==> config.mk <==
export PLATFORM = asap7
export DESIGN_NAME = sw_led_ctrl
export DESIGN_NICKNAME = d
export VERILOG_FILES = /design/src/rtl/sw_led_ctrl.sv
export SDC_FILE = /design/constraint.sdc
export NUM_CORES = 1
export LEC_CHECK = 0
export ABC_AREA = 1
export BUFFER_PORTS_ARGS = -buffer_cell BUFx2_ASAP7_75t_R
export CAP_MARGIN = 0
export CORE_UTILIZATION = 26
export CORNER = TC
export DETAILED_ROUTE_END_ITERATION = 16
export PLACE_DENSITY_LB_ADDON = 0.1
export SYNTH_ARGS = -nofsm -noshare
export SYNTH_HDL_FRONTEND = slang
export SYNTH_SLANG_ARGS = --single-unit
==> constraint.sdc <==
# times in ps, capacitances in fF
create_clock -name sys0_clk -period 825 [get_ports sys0_clk]
set_clock_uncertainty 20 [all_clocks]
set_input_delay 123.75 -clock sys0_clk [delete_from_list [all_inputs] [get_ports sys0_clk]]
set_output_delay 123.75 -clock sys0_clk [all_outputs]
set_load 2 [all_outputs]
==> src/rtl/sw_led_ctrl.sv <==
// Board I/O stage: dip-switch sync/debounce and LED pin drive.
// Single 100 MHz sys0 domain, synchronous active-low reset.
module sw_led_ctrl #(
   parameter int unsigned TICK_DIV       = 100000,
   parameter int unsigned DB_TICKS       = 8,
   parameter int unsigned HB_TICKS       = 500,
   parameter int unsigned STRETCH_TICKS  = 50,
   parameter bit          LED_ACTIVE_LOW = 1'b1
) (
   input  logic        sys0_clk,
   input  logic        sys0_rstn,
   input  logic [7:0]  usr_sw_i,
   input  logic        link_up_i,
   input  logic [3:0]  act_i,
   output logic [7:0]  sw_o,
   output logic        sw_chg_o,
   output logic [15:0] led
);

   localparam int unsigned DIV_W = $clog2(TICK_DIV);
   localparam int unsigned DB_W  = $clog2(DB_TICKS + 1);
   localparam int unsigned HB_W  = (HB_TICKS > 1) ? $clog2(HB_TICKS) : 1;
   localparam int unsigned ST_W  =
      (STRETCH_TICKS > 0) ? $clog2(STRETCH_TICKS + 1) : 1;

   localparam logic [DIV_W-1:0] DIV_LAST = DIV_W'(TICK_DIV - 1);
   localparam logic [DB_W-1:0]  DB_LAST  = DB_W'(DB_TICKS - 1);
   localparam logic [HB_W-1:0]  HB_LAST  = HB_W'(HB_TICKS - 1);
   localparam logic [ST_W-1:0]  ST_LOAD  = ST_W'(STRETCH_TICKS);

   logic [7:0]            sync1_q, sync1_d;
   logic [7:0]            sync2_q, sync2_d;
   logic [DIV_W-1:0]      div_cnt_q, div_cnt_d;
   logic [7:0][DB_W-1:0]  db_cnt_q, db_cnt_d;
   logic [7:0]            sw_q, sw_d;
   logic                  sw_chg_q, sw_chg_d;
   logic [HB_W-1:0]       hb_cnt_q, hb_cnt_d;
   logic                  hb_q, hb_d;
   logic [3:0][ST_W-1:0]  st_cnt_q, st_cnt_d;
   logic [15:0]           led_q, led_d;
   logic                  tick;
   logic [15:0]           lit;

   // Two-flop synchronizer and the free-running tick divider.
   always_comb begin
      sync1_d = usr_sw_i;
      sync2_d = sync1_q;
      tick    = (div_cnt_q == DIV_LAST);
      if (tick) begin
         div_cnt_d = '0;
      end else begin
         div_cnt_d = div_cnt_q + DIV_W'(1);
      end
   end

   // Per-bit debounce: count ticks of continuous disagreement.
   always_comb begin
      sw_d     = sw_q;
      db_cnt_d = db_cnt_q;
      for (int i = 0; i < 8; i++) begin
         if (sync2_q[i] == sw_q[i]) begin
            db_cnt_d[i] = '0;
         end else if (tick) begin
            if (db_cnt_q[i] == DB_LAST) begin
               sw_d[i]     = ~sw_q[i];
               db_cnt_d[i] = '0;
            end else begin
               db_cnt_d[i] = db_cnt_q[i] + DB_W'(1);
            end
         end
      end
      sw_chg_d = (sw_d != sw_q);
   end

   // Heartbeat half-period counter.
   always_comb begin
      hb_cnt_d = hb_cnt_q;
      hb_d     = hb_q;
      if (tick) begin
         if (hb_cnt_q == HB_LAST) begin
            hb_cnt_d = '0;
            hb_d     = ~hb_q;
         end else begin
            hb_cnt_d = hb_cnt_q + HB_W'(1);
         end
      end
   end

   // Activity stretchers: a strobe reloads, ticks drain.
   always_comb begin
      st_cnt_d = st_cnt_q;
      for (int k = 0; k < 4; k++) begin
         if (act_i[k]) begin
            st_cnt_d[k] = ST_LOAD;
         end else if (tick && (st_cnt_q[k] != '0)) begin
            st_cnt_d[k] = st_cnt_q[k] - ST_W'(1);
         end
      end
   end

   // LED map in lit polarity, then converted to pin polarity.
   always_comb begin
      lit        = '0;
      lit[7:0]   = sw_q;
      lit[8]     = hb_q;
      lit[9]     = link_up_i;
      for (int k = 0; k < 4; k++) begin
         lit[10+k] = (st_cnt_q[k] != '0);
      end
      led_d = lit ^ {16{LED_ACTIVE_LOW}};
   end

   // State registers with synchronous reset.
   always_ff @(posedge sys0_clk) begin
      if (!sys0_rstn) begin
         sync1_q   <= '0;
         sync2_q   <= '0;
         div_cnt_q <= '0;
         db_cnt_q  <= '0;
         sw_q      <= '0;
         sw_chg_q  <= 1'b0;
         hb_cnt_q  <= '0;
         hb_q      <= 1'b0;
         st_cnt_q  <= '0;
         led_q     <= {16{LED_ACTIVE_LOW}};
      end else begin
         sync1_q   <= sync1_d;
         sync2_q   <= sync2_d;
         div_cnt_q <= div_cnt_d;
         db_cnt_q  <= db_cnt_d;
         sw_q      <= sw_d;
         sw_chg_q  <= sw_chg_d;
         hb_cnt_q  <= hb_cnt_d;
         hb_q      <= hb_d;
         st_cnt_q  <= st_cnt_d;
         led_q     <= led_d;
      end
   end

   assign sw_o     = sw_q;
   assign sw_chg_o = sw_chg_q;
   assign led      = led_q;

endmodule

==> flow_metrics.env, run 1 <==
export IMPL_drv_cap=0
export IMPL_wl_per_cell_um=1.78
export IMPL_syn_inst=650
export IMPL_synth_largest_area_cell="DFFHQNx1"
export IMPL_r2r_slack_ps=403
export IMPL_rsz0062_at_grt="no"
export IMPL_cp_depth=8
export IMPL_ys_top_cells_by_area="DFFHQNx1 41%, NAND2x1 8.5%, AOI21x1 6.0%"
export IMPL_grt_use_total_pct=4.71
export IMPL_peakVddDrop_mv=1.20
export IMPL_switching_share_pct=21.0
export IMPL_crit_required_ps=875
export IMPL_drt_iter0_drc=69
export IMPL_path_clk_slew_ps=15
export IMPL_avgSynthCellArea_um2=0.132
export IMPL_p_sw_uw=91.1
export IMPL_grt_pass1_wl_mm=2.42
export IMPL_yosysWarnings=1
export IMPL_row_count=66
export IMPL_nets=705
export IMPL_via_per_inst=6.03
export IMPL_final_area_um2=97.0
export IMPL_fin_crit_ps=422
export IMPL_port_buffers=37
export IMPL_path_buf_inv=1
export IMPL_async_flop_share_pct=0
export IMPL_power_frac_clock_pct=53.8
export IMPL_hold_buffers=0
export IMPL_leakagePower_uw=0.0840
export IMPL_cp_cell_sequence="AND2x2 -> NAND3x2 -> NOR3x2 -> BUFx3 -> NAND2x1 -> NOR2x1 -> AO21x1 -> NOR2x1"
export IMPL_antenna_diode_count=0
export IMPL_critPathMostFrequentCell="NOR2x1"
export IMPL_synth_cell_types=34
export IMPL_cts_buffers=17
export IMPL_end_kind="flop"
export IMPL_cts_sinks=122
export IMPL_postRouteAntennaNets=0
export IMPL_finalSetupViolCount=0
export IMPL_synthTopCellsByCount="122 x DFFHQNx1, 98 x INVx1, 83 x NAND2x1, 44 x AOI21x1, 41 x NOR2x1"
export IMPL_die_x_um=20.2
export IMPL_p_int_uw=343
export IMPL_cts_setup_buffers=0
export IMPL_synth_most_common_cell="DFFHQNx1"
export IMPL_route_m4_wl_um=64
export IMPL_placed_area_um2=90.6
export IMPL_initial_core_util_pct=26.6
export IMPL_timing_fmax_ghz=2.37
export IMPL_slew_headroom_pct=36.9
export IMPL_synthFlopType="DFFHQNx1"
export IMPL_fin_setup_tns_ps=0
export IMPL_timing_final_crit_share_pct=51.1
export IMPL_postLayoutCoreUtil_pct=30.1
export IMPL_r2r_end="hb_cnt_q[7]"
export IMPL_place_congestion=0.509
export IMPL_clock_path_buffers=2
export IMPL_cpPeakStageDelay_ps=69
export IMPL_cts_resized=0
export IMPL_ios=40
export IMPL_die_area_um2=406
export IMPL_crit_arrival_ps=471
export IMPL_drc=0
export IMPL_reg2reg_depth=8
export IMPL_crit_family="simple AND/OR/NAND/NOR gates"
export IMPL_die_h_um=20.2
export IMPL_syn_cell_area_um2=85.7
export IMPL_p_comb_share_pct=4.6
export IMPL_crit_start="div_cnt_q[6]"
export IMPL_dr_pass1_iters=3
export IMPL_area_delta_synth_final_pct=13.2
export IMPL_crit_path_end="hb_cnt_q[7]"
export IMPL_final_hold_violation_count=0
export IMPL_final_max_slew_viol_count=0
export IMPL_first_global_vias=5213
export IMPL_wl_m2_um=649
export IMPL_max_slew_worst_pin_slew_ps=202
export IMPL_ys_seq_elements=122
export IMPL_hpwl_mm=1.02
export IMPL_wl_m3_um=716
export IMPL_h_tree_depth=4
export IMPL_core_area_um2=322
export IMPL_critPathKind="flop to flop"
export IMPL_synth_top_cell_area_share_pct=41.5
export IMPL_min_path_cells=1
export IMPL_worstReg2RegStart="div_cnt_q[6]"
export IMPL_crit_path_start_kind="flop"
export IMPL_gr_total_overflow=0
export IMPL_ys_seq_area_share_pct=41.5
export IMPL_power_density_mw_per_mm2=4470
export IMPL_status="finished clean"
export IMPL_cts_tree="done"
export IMPL_min_delay_path_class="flop to flop"
export IMPL_crit_fanout=35
export IMPL_clk_latency_ps=85
export IMPL_crit_slowest_cell="BUFx3"
export IMPL_totalWireLength_mm=1.49
export IMPL_drive_gt1_share_pct=26.9
export IMPL_grt_max_degree=39
export IMPL_cts_root_buf="BUFx4"
export IMPL_vias=5034
export IMPL_seqPwrFrac_pct=41.6
==> final cells by class <==
type                            count  area (um^2)
Multi-Input combinational cell    405         43.6
Tie cell                            2       0.0875
Clock inverter                      4        0.350
Timing Repair Buffer               39         2.87
Sequential cell                   122         35.6
Tap cell                          132         3.85
Clock buffer                       28         6.07
Fill cell                        1488          225
Inverter                          103         4.59
==> through the flow <==
step                      setup WS, ps  power, uW  std cells  hold slack (ps)
after floorplan                    527        203        651             28.9
after global placement             356        206        803             29.3
after detailed placement           352        206        803             29.4
after CTS                          401        438        835             22.1
after global routing               379        445        835             21.0
final                              403        434        835             25.5
==> routing by layer <==
layer / up-vias / global-route usage (%) / part of all wire (%)
M7: - / 0 / 0
M6: 0 / 0 / 0
M5: 0 / 2.07 / 3.8
M4: 41 / 1.56 / 4.3
M3: 122 / 9.29 / 48
M2: 2728 / 10.2 / 44
M1: 2143 / - / -
==> cells in the final DEF (no fill, tap or decap), types with 9 or more instances in the layout <==
cell type / count
XOR2x2: 15
INVx1: 97
BUFx2: 40
AO21x1: 26
AND2x2: 36
DFFHQNx1: 122
AOI21x1: 44
OA21x2: 18
NAND3x1: 16
NOR2x1: 41
OR3x1: 9
NAND2x1: 83
AND3x1: 40
BUFx10: 19
==> worst min path at each step <==
| stage | end | slack, ps | start |
|---|---|---|---|
| after floorplan | sync2_q[0] | 29 | sync1_q[0] |
| after global placement | sync2_q[5] | 29 | sync1_q[5] |
| after detailed placement | sync2_q[7] | 29 | sync1_q[7] |
| after CTS | led[9] | 22 | link_up_i |
| after global routing | led[9] | 21 | link_up_i |
| final | sync2_q[7] | 26 | sync1_q[7] |
==> cell families (layout without fill, tap and decap cells) <==
group	after synthesis	after routing	synth area share (%)
compound gates	106	106	13.8
xor+xnor	20	20	3.74
buf+inv	122	174	7.57
flops	122	122	41.5
other cells	1	2	0.0510
simple gates	279	279	33.4
==> worst reg2reg max path: cells and delay by family (launching register included) <==
kind,cells,stage delay [ps]
and+or+nand+nor,6,213
buffers and inverters,1,70
DFF,1,68
AOI/OAI and AO/OA,1,36
==> power groups by stage <==
stage / Combinational (uW) / Sequential (uW) / Clock (uW)
after floorplan: 17.1 / 186 / 0
after global placement: 19.8 / 186 / 0
after detailed placement: 20.0 / 186 / 0
after CTS: 20.1 / 181 / 238
after global routing: 21.0 / 180 / 244
final: 19.8 / 181 / 234
==> sequential cells by signal, summed over array words and instances (netlist names) <==
signal and cells:
db_cnt_q 32, div_cnt_q 17, hb_cnt_q 9, hb_q 1, led 14, st_cnt_q 24
sw_chg_o 1, sw_o 8, sync1_q 8, sync2_q 8
(Power assumes the default switching activity.)
==> run 2: changes to the inputs <==
clock period = 430 ps   (was 825 ps; I/O delays follow)
==> run 2 against run 1 <==
  * Clock power grew 100%
  * Worst hold slack lost 17 ps
  * Largest cell class unchanged
  * Total power grew 99%
==> flow_metrics.env, run 2 (synthesis results as in run 1) <==
export IMPL_status="finished clean"
export IMPL_via_per_inst=5.98
export IMPL_final_cell_mix="122 x DFFHQNx1, 97 x INVx1, 83 x NAND2x1"
export IMPL_cts_sinks=122
export IMPL_switching_share_pct=20.1
export IMPL_crit_path_start_kind="flop"
export IMPL_totalWireLength_mm=1.52
export IMPL_area_delta_synth_final_pct=16.3
export IMPL_slew_headroom_pct=67.6
export IMPL_dr_pass1_iters=2
export IMPL_drc=0
export IMPL_cts_buffers=17
export IMPL_worstReg2RegStart="div_cnt_q[13]"
export IMPL_fin_hold_ws_ps=8.56
export IMPL_drv_cap=0
export IMPL_regMostFlops="db_cnt_q"
export IMPL_gr_total_overflow=0
export IMPL_r2r_slack_ps=64
export IMPL_final_common_cell="DFFHQNx1"
export IMPL_cts_resized=0
export IMPL_first_global_vias=5110
export IMPL_cts_tree="done"
export IMPL_die_x_um=20.2
export IMPL_top_regs="db_cnt_q: 32 flops, st_cnt_q: 24 flops, div_cnt_q: 17 flops"
export IMPL_h_tree_depth=4
export IMPL_fillers=1452
export IMPL_antenna_diode_count=0
export IMPL_power_density_mw_per_mm2=8640
export IMPL_min_delay_path_class="input pin to flop"
export IMPL_end_kind="flop"
export IMPL_layoutNonFillerInstCount=864
export IMPL_place_congestion=0.517
export IMPL_min_path_cells=4
export IMPL_reg2reg_depth=9
export IMPL_hpwl_mm=1.08
export IMPL_largest_register_ffs=32
export IMPL_drt_iter0_drc=76
export IMPL_path_clk_slew_ps=15
export IMPL_vias=5163
export IMPL_clk_latency_ps=85
export IMPL_port_buffers=37
export IMPL_nets=734
export IMPL_die_area_um2=406
export IMPL_peakVddDrop_mv=3.34
export IMPL_regArea_um2=35.6
export IMPL_grt_max_degree=35
export IMPL_grt_pass1_wl_mm=2.47
export IMPL_postRouteAntennaNets=0
export IMPL_critPathKind="flop to flop"
export IMPL_placed_area_um2=91.1
export IMPL_hold_path_endpoint="st_cnt_q[5]"
export IMPL_initial_core_util_pct=26.6
export IMPL_timing_fmax_ghz=2.73
export IMPL_p_int_uw=688
export IMPL_grt_use_total_pct=4.83
export IMPL_leakagePower_uw=0.0874
export IMPL_rsz0062_at_grt="no"
export IMPL_cts_root_buf="BUFx4"
export IMPL_hp_start="act_i[0]"
export IMPL_core_area_um2=322
export IMPL_max_slew_worst_pin_slew_ps=104
export IMPL_p_comb_share_pct=4.9
export IMPL_timing_final_crit_share_pct=85.1
export IMPL_fin_crit_ps=366
export IMPL_power_frac_clock_pct=54.9
export IMPL_clock_path_buffers=2
export IMPL_die_h_um=20.2
export IMPL_finalSetupViolCount=0
export IMPL_crit_arrival_ps=417
export IMPL_placedCellCount=807
export IMPL_final_area_um2=99.8
export IMPL_multi_input_area_um2=43.6
export IMPL_r2r_end="db_cnt_q[14]"
export IMPL_final_max_slew_viol_count=0
export IMPL_postLayoutCoreUtil_pct=30.9
export IMPL_crit_fanout=26
export IMPL_ios=40
export IMPL_row_count=66
export IMPL_drive_gt1_share_pct=29.8
export IMPL_crit_required_ps=481
export IMPL_p_sw_uw=173
export IMPL_wl_per_cell_um=1.76
export IMPL_final_hold_violation_count=0
export IMPL_fin_setup_tns_ps=0
export IMPL_seqPwrFrac_pct=40.2
==> run 2: cell count changes in the layout (fill, tap and decap cells not counted) <==
cell | before | now
BUFx4f | 1 | 4
BUFx2 | 40 | 62
BUFx3 | 2 | 4
INVx5 | 2 | 0
BUFx6f | 0 | 2
BUFx24 | 4 | 5
INVx3 | 2 | 3
==> run 2: repair_timing <==
action / 4_1_cts / 5_1_grt
setup buffers: 0 / 0
hold endpoints to repair: 14 / 0
hold buffers: 25 / 0
==> run 2: per-layer routing <==
| layer | global-route usage, % | routed length (um) |
|---|---|---|
| M7 | 0 | 0 |
| M6 | 0 | 0 |
| M5 | 1.63 | 40 |
| M4 | 1.92 | 69 |
| M3 | 9.26 | 710 |
| M2 | 10.9 | 701 |
==> run 2: final cells by class <==
type	count	share of cell area [%]
multi-input combinational	405	43.7
clock inverter	3	0.219
tap	132	3.86
timing repair buffer	68	5.17
tie	2	0.0877
inverter	103	4.60
clock buffer	29	6.65
sequential	122	35.7
==> run 2: power by group through the flow <==
stage                     Clock, uW  Combinational [uW]  Sequential [uW]
after floorplan                   0                32.7              356
after global placement            0                38.7              357
after detailed placement          0                39.1              357
after CTS                       483                42.9              346
after global routing            493                44.9              346
final                           473                42.3              347
==> run 2: critical path, stage by stage, from the launching register on <==
cell      delay (ps)
DFFHQNx1          70
NAND2x1           27
NOR2x2            20
NAND2x2           24
NOR3x2            48
BUFx6f            52
NAND2x2           25
NOR2x1            17
AOI21x1           17
OA21x2            23
==> run 2: stage by stage <==
| stage | setup WS (ps) | power (uW) |
|---|---|---|
| floorplan | 132 | 389 |
| global placement | 70.1 | 395 |
| detailed placement | 64.2 | 396 |
| CTS | 67.4 | 872 |
| global route | 45.2 | 884 |
| finish | 64.0 | 862 |
==> run 2: worst max path at each step <==
stage                     slack, ps       endpoint          start
after floorplan                 132  div_cnt_q[12]  div_cnt_q[13]
after global placement           70   db_cnt_q[14]  div_cnt_q[13]
after detailed placement         64   db_cnt_q[26]  div_cnt_q[13]
after CTS                        67   db_cnt_q[26]  div_cnt_q[13]
after global routing             45   db_cnt_q[14]  div_cnt_q[13]
final                            64   db_cnt_q[14]  div_cnt_q[13]
==> run 3: changes to the inputs <==
clock period = 310 ps   (was 430 ps; I/O delays follow)
==> run 3 against run 2 <==
  * Setup slack worse by 50 ps
  * Sequential power increased by 39%
  * Final area up 3.1%
  * Largest power group unchanged
  * Global-route usage grew 0.074 points
  * Clock power up 12%
  * Sequential share of layout area is 1.1 points lower
  * Via count increased by 3.7%
  * Non-clock buffer count grew 50
  * First-iteration DRC count fell by 29%
  * Combinational power up 48%
  * Utilization rose by 0.97 points
  * Worst hold slack worse by 4.2 ps
==> flow_metrics.env, run 3 (synthesis results as in run 1) <==
export IMPL_final_cell_mix="122 x DFFHQNx1, 96 x INVx1, 83 x NAND2x1"
export IMPL_crit_required_ps=361
export IMPL_timing_final_crit_share_pct=95.5
export IMPL_cp_cell_sequence="NOR2x2 -> NAND3x2 -> BUFx3 -> INVx1 -> NAND3x2 -> BUFx4f -> OA21x2 -> OA21x2"
export IMPL_port_buffers=37
export IMPL_crit_fanout=9
export IMPL_critPathKind="flop to flop"
export IMPL_cts_root_buf="BUFx4"
export IMPL_drt_iter0_drc=54
export IMPL_totalWireLength_mm=1.55
export IMPL_largest_register_ffs=32
export IMPL_final_max_slew_viol_count=0
export IMPL_cts_tree="done"
export IMPL_slew_headroom_pct=71.4
export IMPL_max_slew_worst_pin_slew_ps=91.4
export IMPL_drive_gt1_share_pct=34.4
export IMPL_final_hold_violation_count=0
export IMPL_nets=784
export IMPL_antenna_diode_count=0
export IMPL_ios=40
export IMPL_grt_use_total_pct=4.91
export IMPL_row_count=66
export IMPL_grt_max_degree=18
export IMPL_dr_pass1_iters=4
export IMPL_initial_core_util_pct=26.6
export IMPL_hpwl_mm=1.16
export IMPL_fin_crit_ps=296
export IMPL_cp_depth=8
export IMPL_top_regs="db_cnt_q: 32 flops, st_cnt_q: 24 flops, div_cnt_q: 17 flops"
export IMPL_path_clk_slew_ps=15
export IMPL_crit_family="simple AND/OR/NAND/NOR gates"
export IMPL_crit_arrival_ps=347
export IMPL_reg2reg_depth=8
export IMPL_die_x_um=20.2
export IMPL_wl_per_cell_um=1.69
export IMPL_first_global_vias=5412
export IMPL_end_kind="flop"
export IMPL_leakagePower_uw=0.0944
export IMPL_status="finished clean"
export IMPL_peakVddDrop_mv=3.44
export IMPL_core_area_um2=322
export IMPL_grt_pass1_wl_mm=2.52
export IMPL_drv_cap=0
export IMPL_cts_sinks=122
export IMPL_postLayoutCoreUtil_pct=31.9
export IMPL_final_area_um2=103
export IMPL_crit_path_start_kind="flop"
export IMPL_min_path_cells=3
export IMPL_final_common_cell="DFFHQNx1"
export IMPL_drc=0
export IMPL_die_area_um2=406
export IMPL_die_h_um=20.2
export IMPL_vias=5356
export IMPL_area_delta_synth_final_pct=20.0
export IMPL_via_per_inst=5.87
export IMPL_crit_slowest_cell="DFFHQNx1"
export IMPL_clk_latency_ps=85
export IMPL_regMostFlops="db_cnt_q"
export IMPL_placed_area_um2=93.8
export IMPL_fin_hold_ws_ps=4.33
export IMPL_path_buf_inv=3
export IMPL_h_tree_depth=4
export IMPL_cpPeakStageDelay_ps=65
export IMPL_place_congestion=0.533
export IMPL_rsz0062_at_grt="yes"
export IMPL_power_density_mw_per_mm2=10400
export IMPL_clock_path_buffers=2
export IMPL_finalSetupViolCount=0
export IMPL_timing_fmax_ghz=3.38
export IMPL_gr_total_overflow=0
export IMPL_postRouteAntennaNets=0
export IMPL_min_delay_path_class="input pin to flop"
export IMPL_cts_buffers=17
-- run 3: cell count changes in the layout (fill, tap and decap cells not counted) --
| cell | delta |
|---|---|
| AND3x1 | -1 |
| BUFx12f | +1 |
| BUFx6f | +2 |
| BUFx2 | +15 |
| INVx1 | -1 |
| BUFx4f | +4 |
| BUFx24 | -4 |
| INVx3 | +1 |
| AND3x2 | +1 |
| BUFx3 | +31 |
-- run 3: final timing paths --
kind / start / endpoint / slack (ps)
hold / removal: sys0_rstn / led[2] / 4
setup / recovery: div_cnt_q[9] / st_cnt_q[11] / 14
hold reg to reg: sync1_q[2] / sync2_q[2] / 26
setup reg to reg: div_cnt_q[9] / st_cnt_q[11] / 14
-- run 3: worst register-to-register path: cells and delay by family (launching register included) --
kind	cells	stage delay [ps]
AOI/OAI and AO/OA	2	49
buffers and inverters	3	73
DFF	1	65
and+or+nand+nor	3	77
-- run 3: area by class of cell --
class / count / area [um^2]
clock buffers: 28 / 5.15
clock inverters: 3 / 0.219
flip-flops and latches: 122 / 35.6
tie cells: 2 / 0.0875
inverters: 103 / 4.62
well taps: 132 / 3.85
fillers: 1498 / 219
repair buffers: 118 / 9.72
multi-input cells: 405 / 43.7
-- run 3: metal layers --
layer	global-route usage (%)	share of wire, %	wire length, um
M2	10.6	43	670
M3	9.85	49	761
M4	1.81	4.5	70
M5	1.73	2.8	44
M6	0	0	0
M7	0	0	0
-- run 3: repair_timing --
item / CTS / global route
pin swaps: 1 / 0
hold buffers: 38 / 0
endpoints found under the hold margin: 37 / 0
setup buffers: 0 / 7
resized for setup: 1 / 8
endpoints found under the setup margin: 5 / 28
-- run 3: power by group --
part	internal, uW	leakage, uW	total [uW]	switching (uW)
Clock	336	0.00772	530	193
Sequential	475	0.0269	481	5.50
Combinational	29.8	0.0598	62.8	32.9
Total	841	0.0944	1070	232
-- run 3: per-stage QoR --
step	total power, uW	TNS (ps)	worst slack [ps]	std cells
6_report	1070	0	14.0	913
5_1_grt	1100	-0.262	-0.262	913
4_1_cts	1090	0	0.287	906
3_5_place_dp	550	0	0.945	837
3_3_place_gp	550	0	3.29	837
2_1_floorplan	539	0	11.5	651
